--- src/rtl/xor_share_arbiter.sv ---
// Round-robin arbiter sharing one registered XOR slot among NREQ requesters.
// Optional op counter: define XOR_SHARE_ARBITER_STATS_EN.
module xor_share_arbiter #(
  parameter int NREQ = 4,
  parameter int WIDTH = 8,
  localparam int IDW = $clog2(NREQ)
) (
  input  logic                  clk,
  input  logic                  rst_n,
  input  logic [NREQ-1:0]       req_valid,
  output logic [NREQ-1:0]       req_ready,
  input  logic [NREQ*WIDTH-1:0] req_a,
  input  logic [NREQ*WIDTH-1:0] req_b,
  output logic                  rsp_valid,
  input  logic                  rsp_ready,
  output logic [WIDTH-1:0]      rsp_data,
  output logic [IDW-1:0]        rsp_id,
  input  logic                  stats_clr,
  output logic [15:0]           op_count
);

  typedef enum logic {EMPTY, FULL} state_t;

  state_t           state, state_n;
  logic [IDW-1:0]   ptr, gidx;
  logic [IDW:0]     sum;
  logic             found, avail, accept;
  logic [WIDTH-1:0] xres;

  always_comb begin
    found = 1'b0;
    gidx  = '0;
    sum   = '0;
    for (int k = 0; k < NREQ; k++) begin
      sum = {1'b0, ptr} + (IDW+1)'(k);
      if (sum >= (IDW+1)'(NREQ))
        sum = sum - (IDW+1)'(NREQ);
      if (!found && req_valid[sum[IDW-1:0]]) begin
        found = 1'b1;
        gidx  = sum[IDW-1:0];
      end
    end
  end

  // nothing may be granted while reset is held
  assign avail  = (state == EMPTY) | rsp_ready;
  assign accept = avail & found & rst_n;

  always_comb begin
    req_ready = '0;
    if (accept)
      req_ready[gidx] = 1'b1;
  end

  always_comb begin
    xres = '0;
    for (int i = 0; i < NREQ; i++)
      if (gidx == IDW'(i))
        xres = req_a[i*WIDTH +: WIDTH] ^ req_b[i*WIDTH +: WIDTH];
  end

  always_comb begin
    state_n = state;
    unique case (state)
      EMPTY:   if (accept) state_n = FULL;
      FULL:    if (!accept && rsp_ready) state_n = EMPTY;
      default: state_n = EMPTY;
    endcase
  end

  always_ff @(posedge clk or negedge rst_n) begin
    if (!rst_n) begin
      state    <= EMPTY;
      ptr      <= '0;
      rsp_data <= '0;
      rsp_id   <= '0;
    end else begin
      state <= state_n;
      if (accept) begin
        rsp_data <= xres;
        rsp_id   <= gidx;
        ptr      <= (gidx == IDW'(NREQ-1)) ? '0 : gidx + 1'b1;
      end
    end
  end

  assign rsp_valid = (state == FULL);

`ifdef XOR_SHARE_ARBITER_STATS_EN
  logic [15:0] cnt;

  always_ff @(posedge clk or negedge rst_n) begin
    if (!rst_n)
      cnt <= '0;
    else if (stats_clr)
      cnt <= '0;
    else if (rsp_valid && rsp_ready && cnt != 16'hFFFF)
      cnt <= cnt + 16'd1;
  end

  assign op_count = cnt;
`else
  logic unused_stats_clr;

  assign unused_stats_clr = stats_clr;
  assign op_count = '0;
`endif

endmodule

--- config.mk ---
export PLATFORM = ihp-sg13g2
export DESIGN_NAME = xor_share_arbiter
export DESIGN_NICKNAME = d
export VERILOG_FILES = /design/src/rtl/xor_share_arbiter.sv
export SDC_FILE = /design/constraint.sdc
export NUM_CORES = 1
export LEC_CHECK = 0
export BUFFER_PORTS_ARGS = -buffer_cell sg13g2_buf_4
export CAP_MARGIN = 40
export CORE_MARGIN = 20
export CORE_UTILIZATION = 46
export DETAILED_ROUTE_END_ITERATION = 8
export GPL_TIMING_DRIVEN = 0
export PLACE_DENSITY = 0.91
export SYNTH_ARGS = -nofsm -noshare
export SYNTH_HDL_FRONTEND = slang
export SYNTH_SLANG_ARGS = --single-unit
--- constraint.sdc ---
create_clock -name clk -period 1.5 [get_ports clk]
set_input_delay 0.075 -clock clk [delete_from_list [all_inputs] [get_ports clk]]
set_output_delay 0.075 -clock clk [all_outputs]
set_load 0.02 [all_outputs]
== Yosys cells after proc, flatten, opt, wreduce, memory -nomap -nowiden ==
Index checks and enable logic that the tools add are counted.

* Flip-flop bits (word level): 13
* Bits of input ports: 72
* Output and inout port bits: 31
* Word-level logic and storage cells: 74

* Add/subtract/negate cells: 8
* Order comparisons: 10
* Equality and inequality tests: 3
* Mux-type cells: 31
* Bitwise gates (word level): 8
* Reduce and logical (&&, ||, !) cells: 10

{| class="wikitable"
|+ Operator list
! operator !! number
|-
| 8-bit two-way mux || 4
|-
| 8-bit XOR || 4
|-
| 2-bit two-way mux || 9
|-
| 2-bit by 3-bit < comparator with 1-bit output (second input constant) || 5
|-
| 1-bit two-way mux || 11
|-
| 3-bit greater-or-equal comparator (second input constant) || 3
|-
| 1-bit binary-select mux with 2-bit select || 4
|-
| 2-bit by 1-bit subtractor with 2-bit output (second input constant) || 4
|-
| 2-bit by 2-bit adder with 3-bit output (second input constant) || 2
|-
| 1-bit logical AND || 5
|-
| 2-bit equality test (second input constant) || 2
|-
| 1-bit logical NOT || 4
|-
| 4-bit two-way mux || 1
|-
| 2-bit by 1-bit adder with 3-bit output (second input constant) || 1
|-
| 2-bit by 3-bit greater-or-equal comparator with 1-bit output (second input constant) || 1
|-
| 2-bit by 1-bit adder with 2-bit output (second input constant) || 1
|-
| 1-bit AND || 2
|-
| 1-bit demux with 2-bit select || 1
|-
| 2-bit by 1-bit equality test with 1-bit output (second input constant) || 1
|-
| 2-bit by 1-bit greater-or-equal comparator with 1-bit output (second input constant) || 1
|-
| 2-bit logical NOT || 1
|-
| 1-bit case mux with 2 select lines || 1
|-
| 1-bit NOT || 1
|-
| 1-bit OR || 1
|}

== Longest topological paths before layout ==
Gate-level depths: netlist of run 1.

* Depth in word-level cells: 20
* Gate-level depth with buffers: 7
* Depth with buffers taken out: 6

== Worst setup path before layout of run 1 ==
Ideal clock, no wire load.

* Path type: register to register
* Start point: register ptr[1]
* End point: register rsp_data[6]
* Setup time: 0.122 ns
* Arrival: 0.903 ns
* Path slack: 0.475 ns
* Cell stages (with the launch flop): 8
* Buffers on the path: 1
* Clock period less this slack: 1.025 ns
* Cell sequence: dfrbpq_1 -> inv_1 -> nor3_1 -> or3_1 -> buf_8 -> mux2_1 -> a22oi_1 -> o21ai_1

* Cells in the longest elaborated chain, start to end: 19
* Elaborated cells between the ends (all ways): 47
* Those cells by class: add/sub (7); order compare (4); eq/ne (3); mux (24); bitwise (2); reduce/logical (7)

{| class="wikitable"
|+ RTL lines
! what !! RTL line !! RTL
|-
| from (decl) || 25 || <nowiki>logic [IDW-1:0] ptr, gidx;</nowiki>
|-
| from (signal assigned) || 82 || <nowiki>ptr <= (gidx == IDW'(NREQ-1)) ? '0 : gidx + 1'b1;</nowiki>
|-
| branches (longest 19 deep; another with 2-bit by 1-bit adder with 3-bit output) || -- ||
|-
| to (signal assigned) || 80 || <nowiki>rsp_data <= xres;</nowiki>
|-
| to (decl) || 16 || <nowiki>output logic [WIDTH-1:0] rsp_data,</nowiki>
|}

Several ways; the timed one is not identified. The select of a mux whose other input is x is not followed.
A chain may end at the register's enable or synchronous reset.

== Worst setup path after layout of run 1 ==
* Start point: register state (netlist: rsp_valid)
* End point: output port req_ready[2]

* Cells in the longest elaborated chain, start to end: 5

{| class="wikitable"
|+ RTL lines
! what !! RTL line !! RTL
|-
| from (decl) || 24 || <nowiki>state_t state, state_n;</nowiki>
|-
| from (signal assigned) || 78 || <nowiki>state <= state_n;</nowiki>
|-
| 1-bit NOT || -- ||
|-
| 1-bit OR || 46 || <nowiki>assign avail = (state == EMPTY) | rsp_ready;</nowiki>
|-
| 1-bit AND (2 in series) || 47 || <nowiki>assign accept = avail & found & rst_n;</nowiki>
|-
| 4-bit two-way mux || 51 || <nowiki>if (accept)</nowiki>
|-
| to (decl) || 11 || <nowiki>output logic [NREQ-1:0] req_ready,</nowiki>
|}

Every way passes these cells.

==> out/results.txt, run 1 <==
Die area: 11,600 sq um
GRT Total Usage: 7.75%
Die Ht: 107 microns
Crit path capture type: primary output
Largest net degree at the start of global routing: 9
Placed Instances: 251
Drt wl/cell: 25.9 microns
Final Critical Period: 1.40 ns
FF+latch count, synth: 13
LEAKAGE: 79.6 nW
Via count: 1,171
TritonRoute pass-1 iters: 4
Crit Path Max Fanout: 8
Clock Skew: 0.00471 ns
Reg2reg start: ptr[1]
Bufs on Longest Clock Path: 2
F_max: 712 MHz
Area growth from synthesis to layout: 70.8%
Initial core utilization: 48.5%
Vias per cell: 4.59
# Max-Cap Violations: 0
Mean Syn Cell Area: 14.7 sq um
Tap Count: 0
Final layout net count: 328
Actual slew at the worst max-slew pin: 0.196 ns
Seq/Total Area, Yosys: 30.4%
Fin. Hold Viols: 0
Hold_buf cts: 0
R2R setup slack: 0.26 ns
Root buf cell: buf_2
Final ANT Viol Nets: 0
Vias in the first global route: 1,230
Synth warn: 1
Worst slew margin: 92.2%
First-pass GRT wire length: 9.24 mm
Worst Path Arrival: 1.33 ns
Worst r2r dst: rsp_data[2]
Num rows: 17
Initial drt markers: 69
Post-Synthesis Cells: 143
CP Launch Type: flop
Insertion delay of the later-clocked pin in the worst-skew pair: 0.18 ns
I/O pins: 103
Worst Hold Class: in -> async
H-tree depth: 1
Buffers on Ports: 85
Total grt overflow: 0
WS Path Type: reg -> out
Num Clock Sinks: 13
Pins over their fanout limit: 0
Cells on worst reg2reg path: 9
CP max stage cell: dfrbpq_1
Clk pin slew, worst setup/hold paths: 0.08 ns
Final Setup Violations: 0
Pins Over Slew Limit: 0
Post-layout util: 82.9%
Cell variety after synth: 26
PwrDens: 444 nW/um^2
CP cell instances: nand2b_1 > nand2b_1 > buf_8 > buf_1 > buf_2 > buf_1 > nor3_1 > buf_4
Layout cell share with drive strength beyond 1: 41.2%
Finished Layout Cells: 255
Worst vdd ir: 2.58 mV
Synthesized cell area: 2100 sq um
TritonCTS clock tree: done
Antenna violations before repair: 0
Die W: 107 microns
Drc violations: 0
Largest stage delay, worst path: 0.20 ns
Core box area: 4320 sq um
N_diodes: 0
Post-DP HPWL: 5.87 mm
Worst hold slack: 0.104 ns
CTS Buf Count: 3
Status: finished clean
Total wire length: 6.61 mm
Worst Path Required: 1.42 ns
Routability cong.: 0.577
Crit share post-route: 93.6%
Worst Setup SP: rsp_valid
## placed cells by master (no fill, tap or decap), drive strengths merged
master,instances
buf,117
xor2,32
o21ai,19
tielo,16
dfrbpq,13
nor2,10
mux2,8
a22oi,8
inv,6
nand2b,5
nor3,5
a21oi,4
a21o,3
nand2,3
nor2b,2
nor4,1
or3,1
and2,1
xnor2,1
## sequential cells by signal (all words and copies together), names as in the netlist
name	count
rsp_data	8
ptr	2
rsp_id	2
rsp_valid	1
## logic make-up after synthesis
logic type / count (synthesis) / share of synthesized area [%]
AO/OA/AOI/OAI: 34 / 16.2
XOR/XNOR: 33 / 22.9
AND/OR/NAND/NOR: 28 / 11.9
buffers and inverters: 26 / 11.3
flip-flops: 13 / 30.4
multiplexers: 8 / 6.93
other: 1 / 0.346
## power breakdown
group	internal, mW	switching (mW)
sequential	0.634	0.0516
combinational	0.432	0.358
clock	0.0423	0.0726
## stage by stage
stage	setup slack [ns]	cell area [sq um]	setup TNS, ns	power, mW
floorplan	0.475	2200	0	1.10
global placement	0.370	3440	0	1.42
detailed placement	-0.199	3500	-1.90	1.46
CTS	0.0306	3550	0	1.58
global route	-0.00622	3580	-0.00622	1.67
finish	0.0964	3580	0	1.59
## metal layers
metal | GRT usage (%) | routed length, microns | share of wire, % | vias up
Metal1 | - | - | - | 684
Metal4 | 0 | 34 | 0.51 | 0
Metal5 | 0 | 0 | 0 | -
Metal3 | 11.4 | 2530 | 38 | 12
Metal2 | 20.8 | 4040 | 61 | 475
## area by class of cell
class / instances / area (sq um)
inverters: 5 / 27.2
clock buffers: 3 / 27.2
tie cells: 16 / 116
repair buffers: 93 / 1310
flip-flops and latches: 13 / 639
clock inverters: 1 / 5.44
plain buffers: 21 / 210
multi-input cells: 103 / 1240
fillers: 193 / 738
## worst max path at each step
stage	endpoint	slack, ns	depth (start not counted)
finish	req_ready[2]	0.1	8
CTS	req_ready[3]	0.03	9
floorplan	rsp_data[6]	0.47	7
global placement	rsp_data[0]	0.37	7
detailed placement	req_ready[0]	-0.20	11
global route	req_ready[2]	-0.006	8
## critical path: cells and delay by family, from the launching register on
family | cells | cell delay (ns)
buffers and inverters | 5 | 0.67
AND/OR/NAND/NOR | 3 | 0.29
flip-flops | 1 | 0.20
## synthesized netlist by cell type
cell type / n / area [sq um]
nor3_1: 4 / 36.3
a22oi_1: 8 / 86.8
buf_2: 1 / 9.07
o21ai_1: 19 / 172
nor2_2: 1 / 10.9
buf_4: 1 / 14.5
a21o_1: 3 / 38.1
xor2_1: 32 / 464
nor4_1: 1 / 10.9
mux2_1: 8 / 145
nand2b_1: 5 / 45.4
tielo: 1 / 7.26
dfrbpq_1: 13 / 637
nor3_2: 1 / 16.3
and2_1: 1 / 9.07
nor2b_1: 1 / 9.07
nor2_1: 9 / 65.3
buf_8: 3 / 70.8
inv_1: 5 / 27.2
nand2_1: 3 / 21.8
nor2b_2: 1 / 12.7
buf_1: 16 / 116
a21oi_1: 3 / 27.2
xnor2_1: 1 / 14.5
or3_1: 1 / 12.7
a21oi_2: 1 / 14.5
## timing repair
item | CTS | global route
setup buffers | 0 | 1
resized for setup | 7 | 4
setup endpoints to repair | 11 | 2
pin swaps | 0 | 0
No activity file was read; power rests on OpenSTA's default activity.
==> inputs of run 2 (changes only) <==
==> constraint.sdc (replaced) <==
create_clock -name clk -period 1.7 [get_ports clk]
set_input_delay 0.085 -clock clk [delete_from_list [all_inputs] [get_ports clk]]
set_output_delay 0.085 -clock clk [all_outputs]
set_load 0.02 [all_outputs]
==> run 2 against run 1 <==
Critical path depth increased by 1. First-iteration DRC count shrank 14%. Combinational power is 15% lower. Non-clock buffer count decreased by 1. Power shrank 13%. Largest power group unchanged.
==> out/results.txt, run 2 (same netlist as run 1, synthesis figures left out) <==
Buffers & Inverters on Critical Path: 5
CP cell instances: nand2b_1 > a21oi_1 > or3_1 > buf_8 > buf_2 > buf_8 > buf_2 > nor3_1 > buf_4
Metal3 Wirelength: 2.50 mm
Worst vdd ir: 2.27 mV
Setup bufs post-CTS: 0
Setup Total Neg Slack: 0 ns
Commonest non-fill, non-tap cell in the layout: buf_4
I/O pins: 103
Die Ht: 107 microns
Drc violations: 0
Crit Path Max Fanout: 8
N_diodes: 0
Fin. Hold Viols: 0
Worst slew margin: 92.2%
# Max-Cap Violations: 0
Num rows: 17
Total grt overflow: 0
CP max stage cell: dfrbpq_2
H-tree depth: 1
Status: finished clean
Clk pin slew, worst setup/hold paths: 0.07 ns
WS Path Type: reg -> out
Drt wl/cell: 25.8 microns
Core box area: 4320 sq um
Final ANT Viol Nets: 0
Area growth from synthesis to layout: 68.7%
Root buf cell: buf_2
Largest net degree at the start of global routing: 9
Worst Path Required: 1.62 ns
TritonRoute pass-1 iters: 4
Pins over their fanout limit: 0
F_max: 644 MHz
Die W: 107 microns
Post-DP HPWL: 5.87 mm
Antenna violations before repair: 0
Largest Register: rsp_data
Max reg flops: 8
Final Setup Violations: 0
GRT Total Usage: 7.74%
CTS Buf Count: 3
Reg2reg start: ptr[1]
Biggest regs: rsp_data: 8 flops, ptr: 2 flops, rsp_id: 2 flops
Routability cong.: 0.577
Hold_buf cts: 0
Layout cell share with drive strength beyond 1: 39.8%
Bufs on Longest Clock Path: 2
Largest stage delay, worst path: 0.23 ns
TritonCTS clock tree: done
Final instance area: 3530 sq um
Via count: 1,157
DP Worst Slack: -0.0193 ns
LEAKAGE: 82.0 nW
Worst Path Arrival: 1.47 ns
Commonest cells after routing, fill and taps aside: buf_4 (87), xor2_1 (32), buf_1 (20)
Filler Cells Inserted: 195
Initial drt markers: 59
Final layout net count: 327
Actual slew at the worst max-slew pin: 0.196 ns
Worst Setup SP: ptr[1]
Num Clock Sinks: 13
First-pass GRT wire length: 9.22 mm
Metal4 wire length: 7 microns
Initial core utilization: 48.5%
Crit path capture type: primary output
Pins Over Slew Limit: 0
Total wire length: 6.56 mm
Final Critical Period: 1.55 ns
Post-layout util: 81.8%
CP Launch Type: flop
Multi-input gate area: 1210 sq um
Worst Hold Class: in -> async
PwrDens: 390 nW/um^2
Tap Count: 0
Crit share post-route: 91.3%
Reg area: 639 sq um
Vias per cell: 4.56
Vias in the first global route: 1,233
Area after DPL: 3500 sq um
Insertion delay of the later-clocked pin in the worst-skew pair: 0.18 ns
Final WS setup: 0.148 ns
Die area: 11,600 sq um
Max Used Layer: Metal4
Family with the most delay on the worst path: buffers and inverters
RSZ-0062 raised after global routing: false
Clock Skew: 0.00364 ns
Metal2 WL: 4.04 mm
Worst hold slack: 0.118 ns
Buffers on Ports: 85
-- run 2: repair_timing --
action                     CTS  global route
setup endpoints to repair    2             2
hold endpoints to repair     0             0
resized for setup            2             3
-- run 2: final timing paths --
path / endpoint / slack (ns) / cells past startpoint
max: req_ready[3] / 0.15 / 9
min: rsp_data[5] / 0.12 / 1
max reg2reg: rsp_data[2] / 0.34 / 9
min reg2reg: ptr[1] / 0.32 / 2
max in group asynchronous: rsp_data[0] / 1.42 / 2
min in group clk: rsp_valid / 0.13 / 3
-- run 2: layer usage --
metal / vias to the layer above / GRT usage, %
Metal3: 6 / 11.3
Metal1: 680 / -
Metal4: 0 / 0
Metal2: 471 / 20.8
Metal5: - / 0
-- run 2: per-stage QoR --
stage | instances | power (mW)
after global placement | 243 | 1.25
final | 254 | 1.38
after floorplan | 158 | 0.970
after CTS | 255 | 1.38
after global routing | 254 | 1.45
after detailed placement | 251 | 1.28
-- run 2: final cells by class --
| type | count | area share, % |
|---|---|---|
| repair buffers | 92 | 36.7 |
| multi-input cells | 103 | 34.3 |
| flip-flops and latches | 13 | 18.1 |
| plain buffers | 21 | 5.95 |
| tie cells | 16 | 3.29 |
| clock buffers | 3 | 0.770 |
| inverters | 5 | 0.770 |
| clock inverters | 1 | 0.154 |
-- run 2: report_power, final --
| part | internal, mW | switching (mW) |
|---|---|---|
| Sequential | 0.559 | 0.0468 |
| Clock | 0.0373 | 0.0629 |
| Combinational | 0.369 | 0.304 |
==> inputs of run 3 (changes only) <==
--- a/config.mk
+++ b/config.mk
@@ -7,11 +7,11 @@
 export LEC_CHECK = 0
 export BUFFER_PORTS_ARGS = -buffer_cell sg13g2_buf_4
 export CAP_MARGIN = 40
+export CORE_ASPECT_RATIO = 0.8
 export CORE_MARGIN = 20
-export CORE_UTILIZATION = 46
+export CORE_UTILIZATION = 30
 export DETAILED_ROUTE_END_ITERATION = 8
-export GPL_TIMING_DRIVEN = 0
-export PLACE_DENSITY = 0.91
+export PLACE_DENSITY = 0.64
 export SYNTH_ARGS = -nofsm -noshare
 export SYNTH_HDL_FRONTEND = slang
 export SYNTH_SLANG_ARGS = --single-unit
==> run 3 against run 2 <==
Clock power is 32% higher. Global-route usage fell by 2.2 points. Sequential power is essentially flat. Largest cell class unchanged. Critical endpoint is now req_ready[0]. Worst setup slack improved by 0.19 ns. Critical path type unchanged. Largest power group unchanged.
==> out/results.txt, run 3 (same netlist as run 1, synthesis figures left out) <==
Status: finished clean
Largest net degree at the start of global routing: 9
Commonest cells after routing, fill and taps aside: buf_4 (89), xor2_1 (32), o21ai_1 (19)
Antenna violations before repair: 0
Die area: 15,300 sq um
Worst Hold Class: in -> reg
Largest stage delay, worst path: 0.30 ns
Area growth from synthesis to layout: 59.8%
Worst slew margin: 85.6%
PwrDens: 403 nW/um^2
Bufs on Longest Clock Path: 2
Worst Path Required: 1.62 ns
Worst vdd ir: 5.09 mV
Clock power share: 9.7%
Routability cong.: 0.594
Clock Skew: 0.00178 ns
Setup Total Neg Slack: 0 ns
Finished Layout Cells: 235
Core box area: 6690 sq um
Initial drt markers: 29
Commonest non-fill, non-tap cell in the layout: buf_4
Final ANT Viol Nets: 0
RSZ-0062 raised after global routing: false
Num rows: 19
Crit path capture type: primary output
Post-CTS Resized: 0
Worst Path Arrival: 1.28 ns
Root buf cell: buf_4
Fin. Hold Viols: 0
Actual slew at the worst max-slew pin: 0.361 ns
Post-DP HPWL: 5.49 mm
H-tree depth: 1
Clk pin slew, worst setup/hold paths: 0.05 ns
Total wire length: 6.16 mm
Crit Path Max Fanout: 7
Int Power: 0.955 mW
Net Switching: 0.395 mW
Layout cell share with drive strength beyond 1: 39.6%
Area after DPL: 3300 sq um
Insertion delay of the later-clocked pin in the worst-skew pair: 0.17 ns
Placed Instances: 231
Crit share post-route: 80.2%
WS Path Type: reg -> out
Total grt overflow: 0
Filler Cells Inserted: 401
Multi-input gate area: 1210 sq um
CP max stage cell: o21ai_1
CP cell instances: a21o_1 > a21oi_2 > o21ai_1 > inv_1 > nor3_1 > buf_4
Drc violations: 0
N_diodes: 0
Num Clock Sinks: 13
I/O pins: 103
Via count: 1,101
Die W: 133 microns
Final Setup Violations: 0
Pins Over Slew Limit: 0
Reg area: 637 sq um
Sequential share of power: 44.7%
# Max-Cap Violations: 0
First-pass GRT wire length: 9.19 mm
Vias per cell: 4.69
LEAKAGE: 237 nW
GRT Total Usage: 5.58%
Tap Count: 0
Final Critical Period: 1.36 ns
Logic pwr share: 45.6%
CP Launch Type: flop
Die Ht: 115 microns
Initial core utilization: 31.3%
Pins over their fanout limit: 0
TritonRoute pass-1 iters: 4
CTS Buf Count: 3
Hold_buf cts: 0
F_max: 734 MHz
Buffers on Ports: 85
Biggest regs: rsp_data: 8 flops, ptr: 2 flops, rsp_id: 2 flops
Switching Share: 29.2%
Largest Register: rsp_data
Final instance area: 3350 sq um
Max reg flops: 8
Final layout net count: 308
Drt wl/cell: 26.2 microns
Setup bufs post-CTS: 0
Vias in the first global route: 1,314
TritonCTS clock tree: done
## run 3: cell count changes in the layout (fill, tap and decap cells not counted), sizes merged
cell,before,now
buf,116,97
## run 3: cell type report
type,count,area share [%]
sequential,13,19.0
multi-input combinational,103,36.2
tie,16,3.47
clock buffer,3,1.30
timing repair buffer,94,39.0
clock inverter,1,0.163
inverter,5,0.813
## run 3: stage by stage
| stage | worst slack (ns) | util [%] | total power, mW | hold slack [ns] |
|---|---|---|---|---|
| 2_1_floorplan | 0.670 | - | 0.970 | 0.182 |
| 3_3_place_gp | 0.357 | 49.3 | 1.23 | 0.270 |
| 3_5_place_dp | 0.355 | 49.3 | 1.23 | 0.270 |
| 4_1_cts | 0.321 | 50.1 | 1.37 | 0.0811 |
| 5_1_grt | 0.179 | 50.1 | 1.44 | 0.0799 |
| 6_report | 0.337 | 50.1 | 1.35 | 0.0878 |
## run 3: worst max-delay path, delay by kind of cell (launching register included)
| family | cells | cell delay (ns) |
|---|---|---|
| simple gates | 1 | 0.14 |
| flops | 1 | 0.23 |
| buf+inv | 2 | 0.22 |
| compound gates | 3 | 0.50 |
## run 3: final timing paths
kind | from | depth (start not counted) | to | slack (ns)
worst max-delay path | ptr[1] | 6 | req_ready[0] | 0.34
worst min-delay path | rst_n | 3 | rsp_valid | 0.09
worst max register to register | ptr[1] | 6 | rsp_data[2] | 0.35
worst min register to register | rsp_id[0] | 1 | rsp_id[0] | 0.32
max in group asynchronous | rst_n | 3 | rsp_data[1] | 1.13
min in group asynchronous | rst_n | 2 | rsp_valid | 0.34
## run 3: power groups by stage
stage,sequential (mW),clock (mW),combinational [mW]
detailed placement,0.610,0,0.623
CTS,0.604,0.139,0.625
global placement,0.607,0,0.622
floorplan,0.654,0,0.316
finish,0.603,0.132,0.616
global route,0.611,0.153,0.674
## run 3: metal layers
metal	up-vias	track usage (%)	wire [microns]
Metal1	643	-	-
Metal2	458	12.7	3250
Metal3	0	9.95	2900
Metal4	0	0	0
Metal5	-	0	0
